## config.mk

```make
export PLATFORM = asap7
export DESIGN_NAME = word_serializer
export DESIGN_NICKNAME = d
export VERILOG_FILES = /design/src/rtl/serializer_pkg.sv /design/src/rtl/word_serializer_sync_fifo.sv /design/src/rtl/word_serializer.sv
export SDC_FILE = /design/constraint.sdc
export NUM_CORES = 1
export LEC_CHECK = 0
export BUFFER_PORTS_ARGS = -buffer_cell BUFx4_ASAP7_75t_R
export CORE_ASPECT_RATIO = 1.25
export CORE_UTILIZATION = 40
export CORNER = BC
export CTS_BUF_LIST = BUFx8_ASAP7_75t_R
export CTS_CLUSTER_SIZE = 25
export DETAILED_ROUTE_END_ITERATION = 8
export PLACE_DENSITY = 0.59
export SLEW_MARGIN = 10
export SYNTH_ARGS = -nofsm -noshare
export SYNTH_HDL_FRONTEND = slang
export SYNTH_HIERARCHICAL = 1
export SYNTH_MINIMUM_KEEP_SIZE = 0
export SYNTH_SLANG_ARGS = --single-unit
```

## constraint.sdc

```tcl
# times in ps, capacitances in fF
create_clock -name clk -period 320 [get_ports clk]
set_clock_uncertainty 20 [all_clocks]
set_input_delay 0 -clock clk [delete_from_list [all_inputs] [get_ports clk]]
set_output_delay 0 -clock clk [all_outputs]
set_load 1 [all_outputs]
```

## src/rtl/serializer_pkg.sv

```systemverilog
// Shared definitions for the word serializer: FSM encoding and default sizing.
package serializer_pkg;

    localparam int DEF_WIDTH = 8;
    localparam int DEF_DEPTH = 4;

    typedef enum logic {
        S_IDLE  = 1'b0,
        S_SHIFT = 1'b1
    } state_t;

endpackage

```

## src/rtl/word_serializer_sync_fifo.sv

```systemverilog
// Synchronous FIFO with occupancy count; pointers wrap naturally (DEPTH is a power of two).
module sync_fifo #(
    parameter int WIDTH = 8,
    parameter int DEPTH = 4
) (
    input  logic                     clk,
    input  logic                     rst,
    input  logic                     push,
    input  logic                     pop,
    input  logic [WIDTH-1:0]         wdata,
    output logic [WIDTH-1:0]         rdata,
    output logic                     full,
    output logic                     empty,
    output logic [$clog2(DEPTH):0]   count
);

    localparam int AW = $clog2(DEPTH);

    logic [WIDTH-1:0] mem [DEPTH];
    logic [AW-1:0]    wptr;
    logic [AW-1:0]    rptr;
    logic             do_push;
    logic             do_pop;

    // A full FIFO refuses a push even if a pop frees a slot in the same cycle.
    assign do_push = push && !full;
    assign do_pop  = pop && !empty;

    assign full  = (count == (AW+1)'(DEPTH));
    assign empty = (count == '0);
    assign rdata = mem[rptr];

    always_ff @(posedge clk) begin
        if (rst) begin
            wptr  <= '0;
            rptr  <= '0;
            count <= '0;
        end else begin
            if (do_push) wptr <= wptr + 1'b1;
            if (do_pop)  rptr <= rptr + 1'b1;
            case ({do_push, do_pop})
                2'b10:   count <= count + 1'b1;
                2'b01:   count <= count - 1'b1;
                default: count <= count;
            endcase
        end
    end

    always_ff @(posedge clk) begin
        if (do_push) mem[wptr] <= wdata;
    end

endmodule

```

## src/rtl/word_serializer.sv

```systemverilog
// Parallel-to-serial feeder: buffers words in a FIFO and shifts them out one bit per bit_en cycle.
module word_serializer
    import serializer_pkg::*;
#(
    parameter int WIDTH     = DEF_WIDTH,
    parameter int DEPTH     = DEF_DEPTH,
    parameter int MSB_FIRST = 1
) (
    input  logic             clk,
    input  logic             rst,
    input  logic [WIDTH-1:0] in_data,
    input  logic             in_valid,
    output logic             in_ready,
    input  logic             bit_en,
    output logic             d_o,
    output logic             valid_o,
    output logic             word_done,
    output logic             busy
);

    localparam int CW = $clog2(WIDTH);
    localparam logic [CW-1:0] CNT_LOAD = CW'(WIDTH - 1);

    state_t               state, state_n;
    logic [WIDTH-1:0]     shreg, shreg_n;
    logic [CW-1:0]        cnt, cnt_n;
    logic                 d_n, valid_n, done_n;
    logic                 pop;
    logic [WIDTH-1:0]     head;
    logic                 full, empty;
    logic [$clog2(DEPTH):0] count;

    sync_fifo #(.WIDTH(WIDTH), .DEPTH(DEPTH)) u_fifo (
        .clk   (clk),
        .rst   (rst),
        .push  (in_valid),
        .pop   (pop),
        .wdata (in_data),
        .rdata (head),
        .full  (full),
        .empty (empty),
        .count (count)
    );

    assign in_ready = !full;
    assign busy     = (state == S_SHIFT) || !empty;

    always_comb begin
        state_n = state;
        shreg_n = shreg;
        cnt_n   = cnt;
        d_n     = d_o;
        valid_n = 1'b0;
        done_n  = 1'b0;
        pop     = 1'b0;
        case (state)
            S_IDLE: begin
                if (!empty) begin
                    pop     = 1'b1;
                    shreg_n = head;
                    cnt_n   = CNT_LOAD;
                    state_n = S_SHIFT;
                end
            end
            S_SHIFT: begin
                if (bit_en) begin
                    d_n     = (MSB_FIRST != 0) ? shreg[WIDTH-1] : shreg[0];
                    valid_n = 1'b1;
                    shreg_n = (MSB_FIRST != 0) ? {shreg[WIDTH-2:0], 1'b0}
                                               : {1'b0, shreg[WIDTH-1:1]};
                    cnt_n   = cnt - 1'b1;
                    if (cnt == '0) begin
                        done_n = 1'b1;
                        // Reload on the last-bit edge so consecutive words leave no gap.
                        if (!empty) begin
                            pop     = 1'b1;
                            shreg_n = head;
                            cnt_n   = CNT_LOAD;
                        end else begin
                            state_n = S_IDLE;
                        end
                    end
                end
            end
            default: state_n = S_IDLE;
        endcase
    end

    always_ff @(posedge clk) begin
        if (rst) begin
            state     <= S_IDLE;
            shreg     <= '0;
            cnt       <= '0;
            d_o       <= 1'b0;
            valid_o   <= 1'b0;
            word_done <= 1'b0;
        end else begin
            state     <= state_n;
            shreg     <= shreg_n;
            cnt       <= cnt_n;
            d_o       <= d_n;
            valid_o   <= valid_n;
            word_done <= done_n;
        end
    end

endmodule

```

==> reports/summary.txt, run 1 <==
Status - complete, no violations
Most frequent cells after synthesis - DFFHQNx1, NAND2x1, INVx1, AO21x1, OA21x2
Wire per inst - 1.47 um
Synth unique cells - 31
Routed M3 length - 305 um
Core Box Area - 95.6 um^2
FF-to-FF End - u_fifo/count[0]$_SDFFE_PP0P_
Reg2Reg Setup Slack - 82 ps
Peak Freq - 4.20 GHz
Hold Vio Cnt, Final - 0
Leakage - 26.7 nW
Reg-to-reg startpoint - u_fifo/count[2]$_SDFFE_PP0P_
Clock root buffer - BUFx8
CTS tree - done
Row Count - 40
Area leader, netlist - DFFHQNx1
Routability cong. - 0.520
Global-route wire length before repair - 1080 um
Vias - 2,564
M2 WL - 290 um
Largest net degree at the start of global routing - 33
Total Wirelength - 641 um
Syn Inst Count - 306
N_diodes - 0
Num CTS Buffers - 5
Clk pin slew, worst setup/hold paths - 16 ps
Max_cap viols - 0
CTS Buffer Depth - 2
Post-synthesis sequential area ratio - 41.1%
I/O Buffers - 16
Non-filler cells, final - 437
Worst Setup Start Kind - flop
Final core utilization - 48.1%
Count of final setup violators - 0
Drt via density - 5.87
Dpl cells - 386
Die area - 143 um^2
CP Capture Type - flop
Most frequent cell after synthesis - DFFHQNx1
Mapped Nets - 318
Top cell type's share of synthesized area - 41.1%
Worst slew pin tran - 115 ps
Tot GR Track Use - 5.66%
Total power - 871 uW
Total gr overflow - 0
Initial DRT Pass Iterations - 4
CP max FO - 10
Post-DRT Antenna Nets - 0
Post-DP HPWL - 414 um
Synthesized area per cell - 0.130 um^2
Slew Viols, Final - 0
Reg2Reg Depth - 7
Max IR drop VDD - 4.28 mV
Share of cells above drive strength 1 - 37.0%
FFs w/ async S/R, synth - 0%
Die height - 13.1 um
Yosys reg bits - 56
TNS Setup - 0 ps
Pre-CTS setup slack - 80.8 ps
WS Path Type - reg -> reg
Die W - 10.9 um
Drt initial violations - 39
WP data arrival - 249 ps
Unrepaired setup endpoints after global routing - false
Synth top area cells - DFFHQNx1, NAND2x1, AO21x1, OA211x2, OA21x2
Residual DRC count - 0
M4 wire len - 28 um
Post-Syn Area - 39.7 um^2
Clock Latency Late Sink - 38 ps
H-tree Lvls - 2
Crit path from - u_fifo/count[2]$_SDFFE_PP0P_
Hold Path Class - in -> reg
Final setup margin - 82.2 ps
Nets - 368
Worst Path Required - 331 ps
CP endpoint - u_fifo/count[0]$_SDFFE_PP0P_
Power Density - 18,900 nW/um^2
Final worst path period share - 74.3%
Synth Flop Type - DFFHQNx1
Yosys Warn Count - 33
Clk sinks - 56
Final min period - 238 ps
Layout area overhead - 15.7%
Vias in the first global route - 2,490
Top Ports - 17
Rel. slew slack - 64.1%
Starting density of the core - 41.6%
==> placed cells by master (no fill, tap or decap), drive strengths merged <==
| cell | synthesis | final |
|---|---|---|
| OA211 | 19 | 19 |
| AND3 | 19 | 19 |
| XOR2 | 2 | 2 |
| OA21 | 20 | 20 |
| AO32 | 1 | 1 |
| OR2 | 4 | 4 |
| AO211 | 1 | 1 |
| AO21 | 36 | 36 |
| AOI211 | 9 | 9 |
| OR3 | 5 | 5 |
| BUF | 17 | 65 |
| XNOR2 | 3 | 3 |
| AND2 | 7 | 7 |
| NAND2 | 41 | 41 |
| DFFHQN | 56 | 56 |
| AOI22 | 1 | 1 |
| NOR2 | 17 | 17 |
| AOI21 | 4 | 4 |
| INV | 41 | 44 |
| OAI21 | 3 | 3 |
==> flip-flops by register name (all words and copies together), names as in the netlist, named ones only <==
signal / flops
u_fifo/rptr: 2
cnt: 3
u_fifo/wptr: 2
u_fifo/count: 3
state: 1
u_fifo/mem: 32
shreg: 8
d_o: 1
valid_o: 1
word_done: 1
==> critical path: stages, from the launching register on <==
cell and delay, ps:
DFFHQNx1 62, AND3x2 45, INVx2 10, AND2x2 23, OR2x2 18, AO21x1 15, XNOR2x2 20, AND2x2 14
==> layout make-up <==
class | count | area (um^2)
clock buffers | 5 | 0.875
clock inverters | 3 | 0.175
fillers | 499 | 49.6
inverters | 41 | 1.84
multi-input cells | 192 | 19.6
flip-flops and latches | 56 | 16.3
well taps | 80 | 2.33
repair buffers | 60 | 4.86
==> metal layers <==
metal,share of wire (%),up-vias,global-route usage (%)
M7,0,-,0
M6,0,0,0
M4,4.4,13,1.66
M5,2.5,0,1.79
M1,-,1107,-
M2,45,1372,12.9
M3,48,72,11.3
==> stage by stage <==
step | hold slack (ps) | instance area, um^2
floorplan | -25.3 | 39.7
global placement | 3.09 | 41.8
detailed placement | 3.22 | 41.8
CTS | 0.00912 | 46.0
global route | 0.204 | 46.0
finish | 0.246 | 46.0
==> cells by family (layout without fill, tap and decap cells) <==
kind of cell | after synthesis | in the layout | synth area share, %
AOI/OAI and AO/OA | 94 | 94 | 26.0
xor gates and xnor gates | 5 | 5 | 2.05
buffers and inverters | 58 | 109 | 9.61
DFF | 56 | 56 | 41.1
and+or+nand+nor | 93 | 93 | 21.3
==> power breakdown <==
group / internal, mW / switching [mW] / total (mW) / leakage [nW]
logic: 0.159 / 0.112 / 0.271 / 17.3
registers: 0.381 / 0.0567 / 0.437 / 8.62
clock network: 0.0747 / 0.0879 / 0.163 / 0.859
==> how the worst min path moves through the flow <==
stage / startpoint / to / cells past startpoint
finish: in_data[1] / u_fifo/mem[2][1]$_DFFE_PP_ / 5
CTS: in_data[6] / u_fifo/mem[0][6]$_DFFE_PP_ / 5
global route: in_data[6] / u_fifo/mem[0][6]$_DFFE_PP_ / 5
floorplan: rst / u_fifo/wptr[1]$_SDFFE_PP0P_ / 1
detailed placement: in_data[5] / u_fifo/mem[2][5]$_DFFE_PP_ / 2
global placement: rst / state$_SDFF_PP0_ / 2
==> repair_timing <==
action | 4_1_cts | 5_1_grt
setup buffers | 0 | 0
endpoints found under the setup margin | 0 | 0
resized for setup | 0 | 0
hold endpoints to repair | 56 | 0
hold buffers | 43 | 0
Power figures use the tool's default switching activity.
==> inputs of run 2 (changes only) <==
--- a/config.mk
+++ b/config.mk
@@ -12,7 +12,7 @@
 export CTS_BUF_LIST = BUFx8_ASAP7_75t_R
 export CTS_CLUSTER_SIZE = 25
 export DETAILED_ROUTE_END_ITERATION = 8
-export PLACE_DENSITY = 0.59
+export PLACE_DENSITY = 0.61
 export SLEW_MARGIN = 10
 export SYNTH_ARGS = -nofsm -noshare
 export SYNTH_HDL_FRONTEND = slang
==> constraint.sdc (replaced) <==
# times in ps, capacitances in fF
create_clock -name clk -period 190 [get_ports clk]
set_clock_uncertainty 20 [all_clocks]
set_input_delay 0 -clock clk [delete_from_list [all_inputs] [get_ports clk]]
set_output_delay 0 -clock clk [all_outputs]
set_load 1 [all_outputs]
==> reports/summary.txt, run 2 (same netlist as run 1, synthesis figures left out) <==
Failing checks - negative setup slack
WS Path Type - reg -> reg
M4 usage - 1.44%
Share of cells above drive strength 1 - 41.7%
Power Density - 31,300 nW/um^2
Most common cell after layout, fill and taps aside - DFFHQNx1
Largest net degree at the start of global routing - 25
Worst Path Required - 207 ps
Clk sinks - 56
Residual DRC count - 0
Max IR drop VDD - 8.53 mV
H-tree Lvls - 2
Final worst path period share - 103%
Max_cap viols - 0
M3 global-route usage - 12.2%
Non-filler cells, final - 461
Largest Register - u_fifo/mem
Hold Path Class - in -> reg
Reg-to-reg startpoint - cnt[0]$_SDFFE_PP0P_
Clk pin slew, worst setup/hold paths - 15 ps
CTS tree - done
Max reg flops - 32
Vias - 2,683
Clk network pwr share - 19.1%
Net Switching - 442 uW
Leakage - 30.3 nW
CTS Buffer Depth - 2
Hold path depth - 5
WP data arrival - 212 ps
Top Ports - 17
Post-DP HPWL - 429 um
GR peak layer - M3
Nets - 392
CP Capture Type - flop
CP max FO - 4
Switch share - 28.8%
Core Box Area - 95.6 um^2
Reg2Reg Depth - 7
Logic pwr share - 33.8%
Die W - 10.9 um
Worst slew pin tran - 53.8 ps
Count of final setup violators - 11
Tot GR Track Use - 5.72%
I/O Buffers - 16
Die area - 143 um^2
Commonest non-fill, non-tap cells in the layout - DFFHQNx1, BUFx2, NAND2x1, INVx1, AO21x1
Num CTS Buffers - 5
Layout area overhead - 23.2%
FF-to-FF End - u_fifo/count[2]$_SDFFE_PP0P_
Die height - 13.1 um
Unrepaired setup endpoints after global routing - true
Dpl cells - 406
Starting density of the core - 41.6%
Cell Int Power - 1.09 mW
Routability cong. - 0.508
Crit path from - cnt[0]$_SDFFE_PP0P_
Peak Freq - 5.13 GHz
Drt initial violations - 45
Vias in the first global route - 2,556
Total gr overflow - 0
Slew Viols, Final - 0
Total Wirelength - 682 um
Hold Vio Cnt, Final - 0
Initial DRT Pass Iterations - 3
Row Count - 40
Drt via density - 5.82
Seq pwr share - 47.1%
Total power - 1.53 mW
Status - complete, but fails checks
Clock Latency Late Sink - 38 ps
Global-route wire length before repair - 1100 um
Final setup margin - -4.86 ps
Rel. slew slack - 83.2%
Top flop regs - u_fifo/mem: 32 flops, shreg: 8 flops
Final min period - 195 ps
CP endpoint - u_fifo/count[2]$_SDFFE_PP0P_
Post-DRT Antenna Nets - 0
Wire per inst - 1.48 um
Worst Setup Start Kind - flop
Clock root buffer - BUFx8
Reg2Reg Setup Slack - -5 ps
N_diodes - 0
GRT M2 Usage - 12.2%
run 2: how the worst min path moves through the flow:
stage | startpoint | endpoint | slack [ps]
final | in_data[4] | u_fifo/mem[2][4]$_DFFE_PP_ | 1
after global routing | in_data[2] | u_fifo/mem[2][2]$_DFFE_PP_ | 1
after global placement | rst | state$_SDFF_PP0_ | 3
after detailed placement | rst | state$_SDFF_PP0_ | 3
after CTS | in_data[7] | u_fifo/mem[0][7]$_DFFE_PP_ | 0.1
after floorplan | rst | u_fifo/wptr[1]$_SDFFE_PP0P_ | -25
run 2: layer usage:
layer  part of all wire [%]  routed length (um)
M7                        0                   0
M6                        0                   0
M5                      2.5                  17
M4                      3.5                  24
M3                       52                 355
M2                       42                 285
run 2: repair_timing:
| item | 4_1_cts | 5_1_grt |
|---|---|---|
| gates resized for setup | 0 | 2 |
| gates cloned | 0 | 3 |
| pin swaps | 4 | 2 |
| hold endpoints to repair | 56 | 0 |
| setup buffers | 1 | 2 |
| hold buffers | 41 | 0 |
| endpoints found under the setup margin | 6 | 15 |
run 2: through the flow:
stage	instance area, um^2	TNS (ps)	setup slack [ps]	util, %	hold WS [ps]
2_1_floorplan	40.2	-320	-29.9	-	-25.3
3_3_place_gp	44.1	-10.1	-4.82	46.1	2.61
3_5_place_dp	44.1	-17.3	-6.48	46.1	2.87
4_1_cts	48.3	-8.14	-3.32	50.5	0.115
5_1_grt	49.0	-68.5	-8.83	51.2	1.02
6_report	49.0	-19.7	-4.86	51.2	1.36
run 2: cell type report:
type	instances	area [um^2]
Clock buffer	6	1.05
Timing Repair Buffer	82	7.10
Inverter	41	1.90
Multi-Input combinational cell	194	20.1
Fill cell	512	46.7
Clock inverter	2	0.117
Tap cell	80	2.33
Sequential cell	56	16.3
run 2: critical path, cell delays in order, from the launching register on:
cell	delay, ps
DFFHQNx1	40
AND3x4	24
AO21x1	18
AND2x4	17
BUFx6f	13
OR3x1	26
OR3x1	22
AND3x1	12
run 2: power groups by stage:
stage | Sequential [mW] | Combinational (mW) | Clock (mW)
floorplan | 0.738 | 0.405 | 0
global placement | 0.737 | 0.466 | 0
detailed placement | 0.737 | 0.467 | 0
CTS | 0.723 | 0.510 | 0.296
global route | 0.729 | 0.545 | 0.308
finish | 0.722 | 0.519 | 0.293
==> inputs of run 3 (changes only) <==
==> constraint.sdc (replaced) <==
# times in ps, capacitances in fF
create_clock -name clk -period 190 [get_ports clk]
set_clock_uncertainty 20 [all_clocks]
set_input_delay 19 -clock clk [delete_from_list [all_inputs] [get_ports clk]]
set_output_delay 19 -clock clk [all_outputs]
set_load 1 [all_outputs]
==> reports/summary.txt, run 3 (same netlist as run 1, synthesis figures left out) <==
Die area - 143 um^2
Slew Viols, Final - 0
Final worst path period share - 102%
Rel. slew slack - 79.0%
Drt via density - 5.90
Max IR drop VDD - 8.91 mV
Die height - 13.1 um
Hold Vio Cnt, Final - 8
Final Cell Area - 48.9 um^2
Initial DRT Pass Iterations - 2
WP data arrival - 210 ps
Clk pin slew, worst setup/hold paths - 15 ps
Hold Path Class - in -> reg
Routed M3 length - 355 um
Most common cell after layout, fill and taps aside - DFFHQNx1
Residual DRC count - 0
Largest net degree at the start of global routing - 21
H-tree Lvls - 2
I/O Buffers - 16
Commonest non-fill, non-tap cells in the layout - DFFHQNx1, INVx1, NAND2x1, AO21x1, BUFx2
Post-CTS Hold Fix Bufs - 28
CTS tree - done
Final setup margin - -3.62 ps
Worst Path Required - 207 ps
Worst slew pin tran - 67.3 ps
Core Box Area - 95.6 um^2
Pre-CTS setup slack - -10.4 ps
Reg-to-reg startpoint - cnt[0]$_SDFFE_PP0P_
Starting density of the core - 41.6%
Count of final setup violators - 4
Clk sinks - 56
Crit path from - cnt[0]$_SDFFE_PP0P_
Wire per inst - 1.49 um
Status - complete, but fails checks
Die W - 10.9 um
Drt initial violations - 30
Peak Freq - 5.16 GHz
Final core utilization - 51.1%
Tot GR Track Use - 5.82%
M2 WL - 279 um
Clock root buffer - BUFx8
Vias in the first global route - 2,573
Max_cap viols - 0
Unrepaired setup endpoints after global routing - true
Nets - 384
Max reg flops - 32
N_diodes - 0
Clock Latency Late Sink - 38 ps
Total power - 1.51 mW
Power Density - 30,900 nW/um^2
Post-DRT Antenna Nets - 0
Largest Register - u_fifo/mem
Share of cells above drive strength 1 - 40.5%
M4 wire len - 22 um
Fin Hold WS - -18.8 ps
Row Count - 40
Top flop regs - u_fifo/mem: 32 flops, shreg: 8 flops
Top Ports - 17
DP Area - 44.3 um^2
Worst Setup Start Kind - flop
Failing checks - negative hold slack, negative setup slack
Total Wirelength - 675 um
Num CTS Buffers - 5
WS Path Type - reg -> reg
CTS Buffer Depth - 2
Total gr overflow - 0
HP Start - rst
Vias - 2,671
CP Capture Type - flop
CP max FO - 4
Leakage - 31.2 nW
Global-route wire length before repair - 1100 um
Final min period - 194 ps
Post-DP HPWL - 452 um
Layout area overhead - 23.1%
Routability cong. - 0.505
Layout fillers - 518
run 3: cell count changes in the layout (fill, tap and decap cells not counted), sizes merged:
cell	previous run	this run
AO21	36	37
AO211	2	1
NAND2	42	41
INV	43	44
BUF	88	80
run 3: layout make-up:
class	count	area, um^2	share of cell area (%)
tap	80	2.33	4.77
clock buffer	5	0.875	1.79
timing repair buffer	75	7.26	14.8
inverter	41	1.90	3.87
sequential	56	16.3	33.4
clock inverter	3	0.175	0.358
multi-input combinational	193	20.0	41.0
run 3: repair_timing:
item	CTS	global route
endpoints found under the hold margin	44	8
resized for setup	7	7
setup buffers	5	3
gates cloned	0	1
setup endpoints to repair	7	21
pin swaps	5	10
run 3: final timing paths:
check	to	slack, ps	cells past startpoint
max reg2reg	u_fifo/count[2]$_SDFFE_PP0P_	-4	7
min	u_fifo/wptr[1]$_SDFFE_PP0P_	-19	2
min reg2reg	u_fifo/mem[1][5]$_DFFE_PP_	18	1
max	u_fifo/count[2]$_SDFFE_PP0P_	-4	7
run 3: worst max-delay path, stage by stage (launching register included):
cell and delay [ps]:
DFFHQNx1 40, AND3x4 24, AO21x2 19, AND2x4 17, BUFx6f 13, OR3x1 24, OR3x1 22, AND3x1 12
run 3: metal layers:
metal | share of wire, % | track usage [%] | vias up
M1 | - | - | 1141
M2 | 41 | 12.0 | 1454
M3 | 53 | 12.6 | 59
M4 | 3.3 | 1.55 | 17
M5 | 2.5 | 1.99 | 0
M6 | 0 | 0 | 0
M7 | 0 | 0 | -
run 3: per-stage QoR:
stage / TNS, ps / std cells
6_report: -6.59 / 453
3_3_place_gp: -28.2 / 408
3_5_place_dp: -35.8 / 408
4_1_cts: -8.13 / 449
5_1_grt: -68.5 / 453
2_1_floorplan: -320 / 306
run 3: power breakdown:
part	leakage [nW]	switching, mW	internal, mW
sequential	8.67	0.0806	0.641
combinational	21.7	0.216	0.303
clock	0.859	0.146	0.126
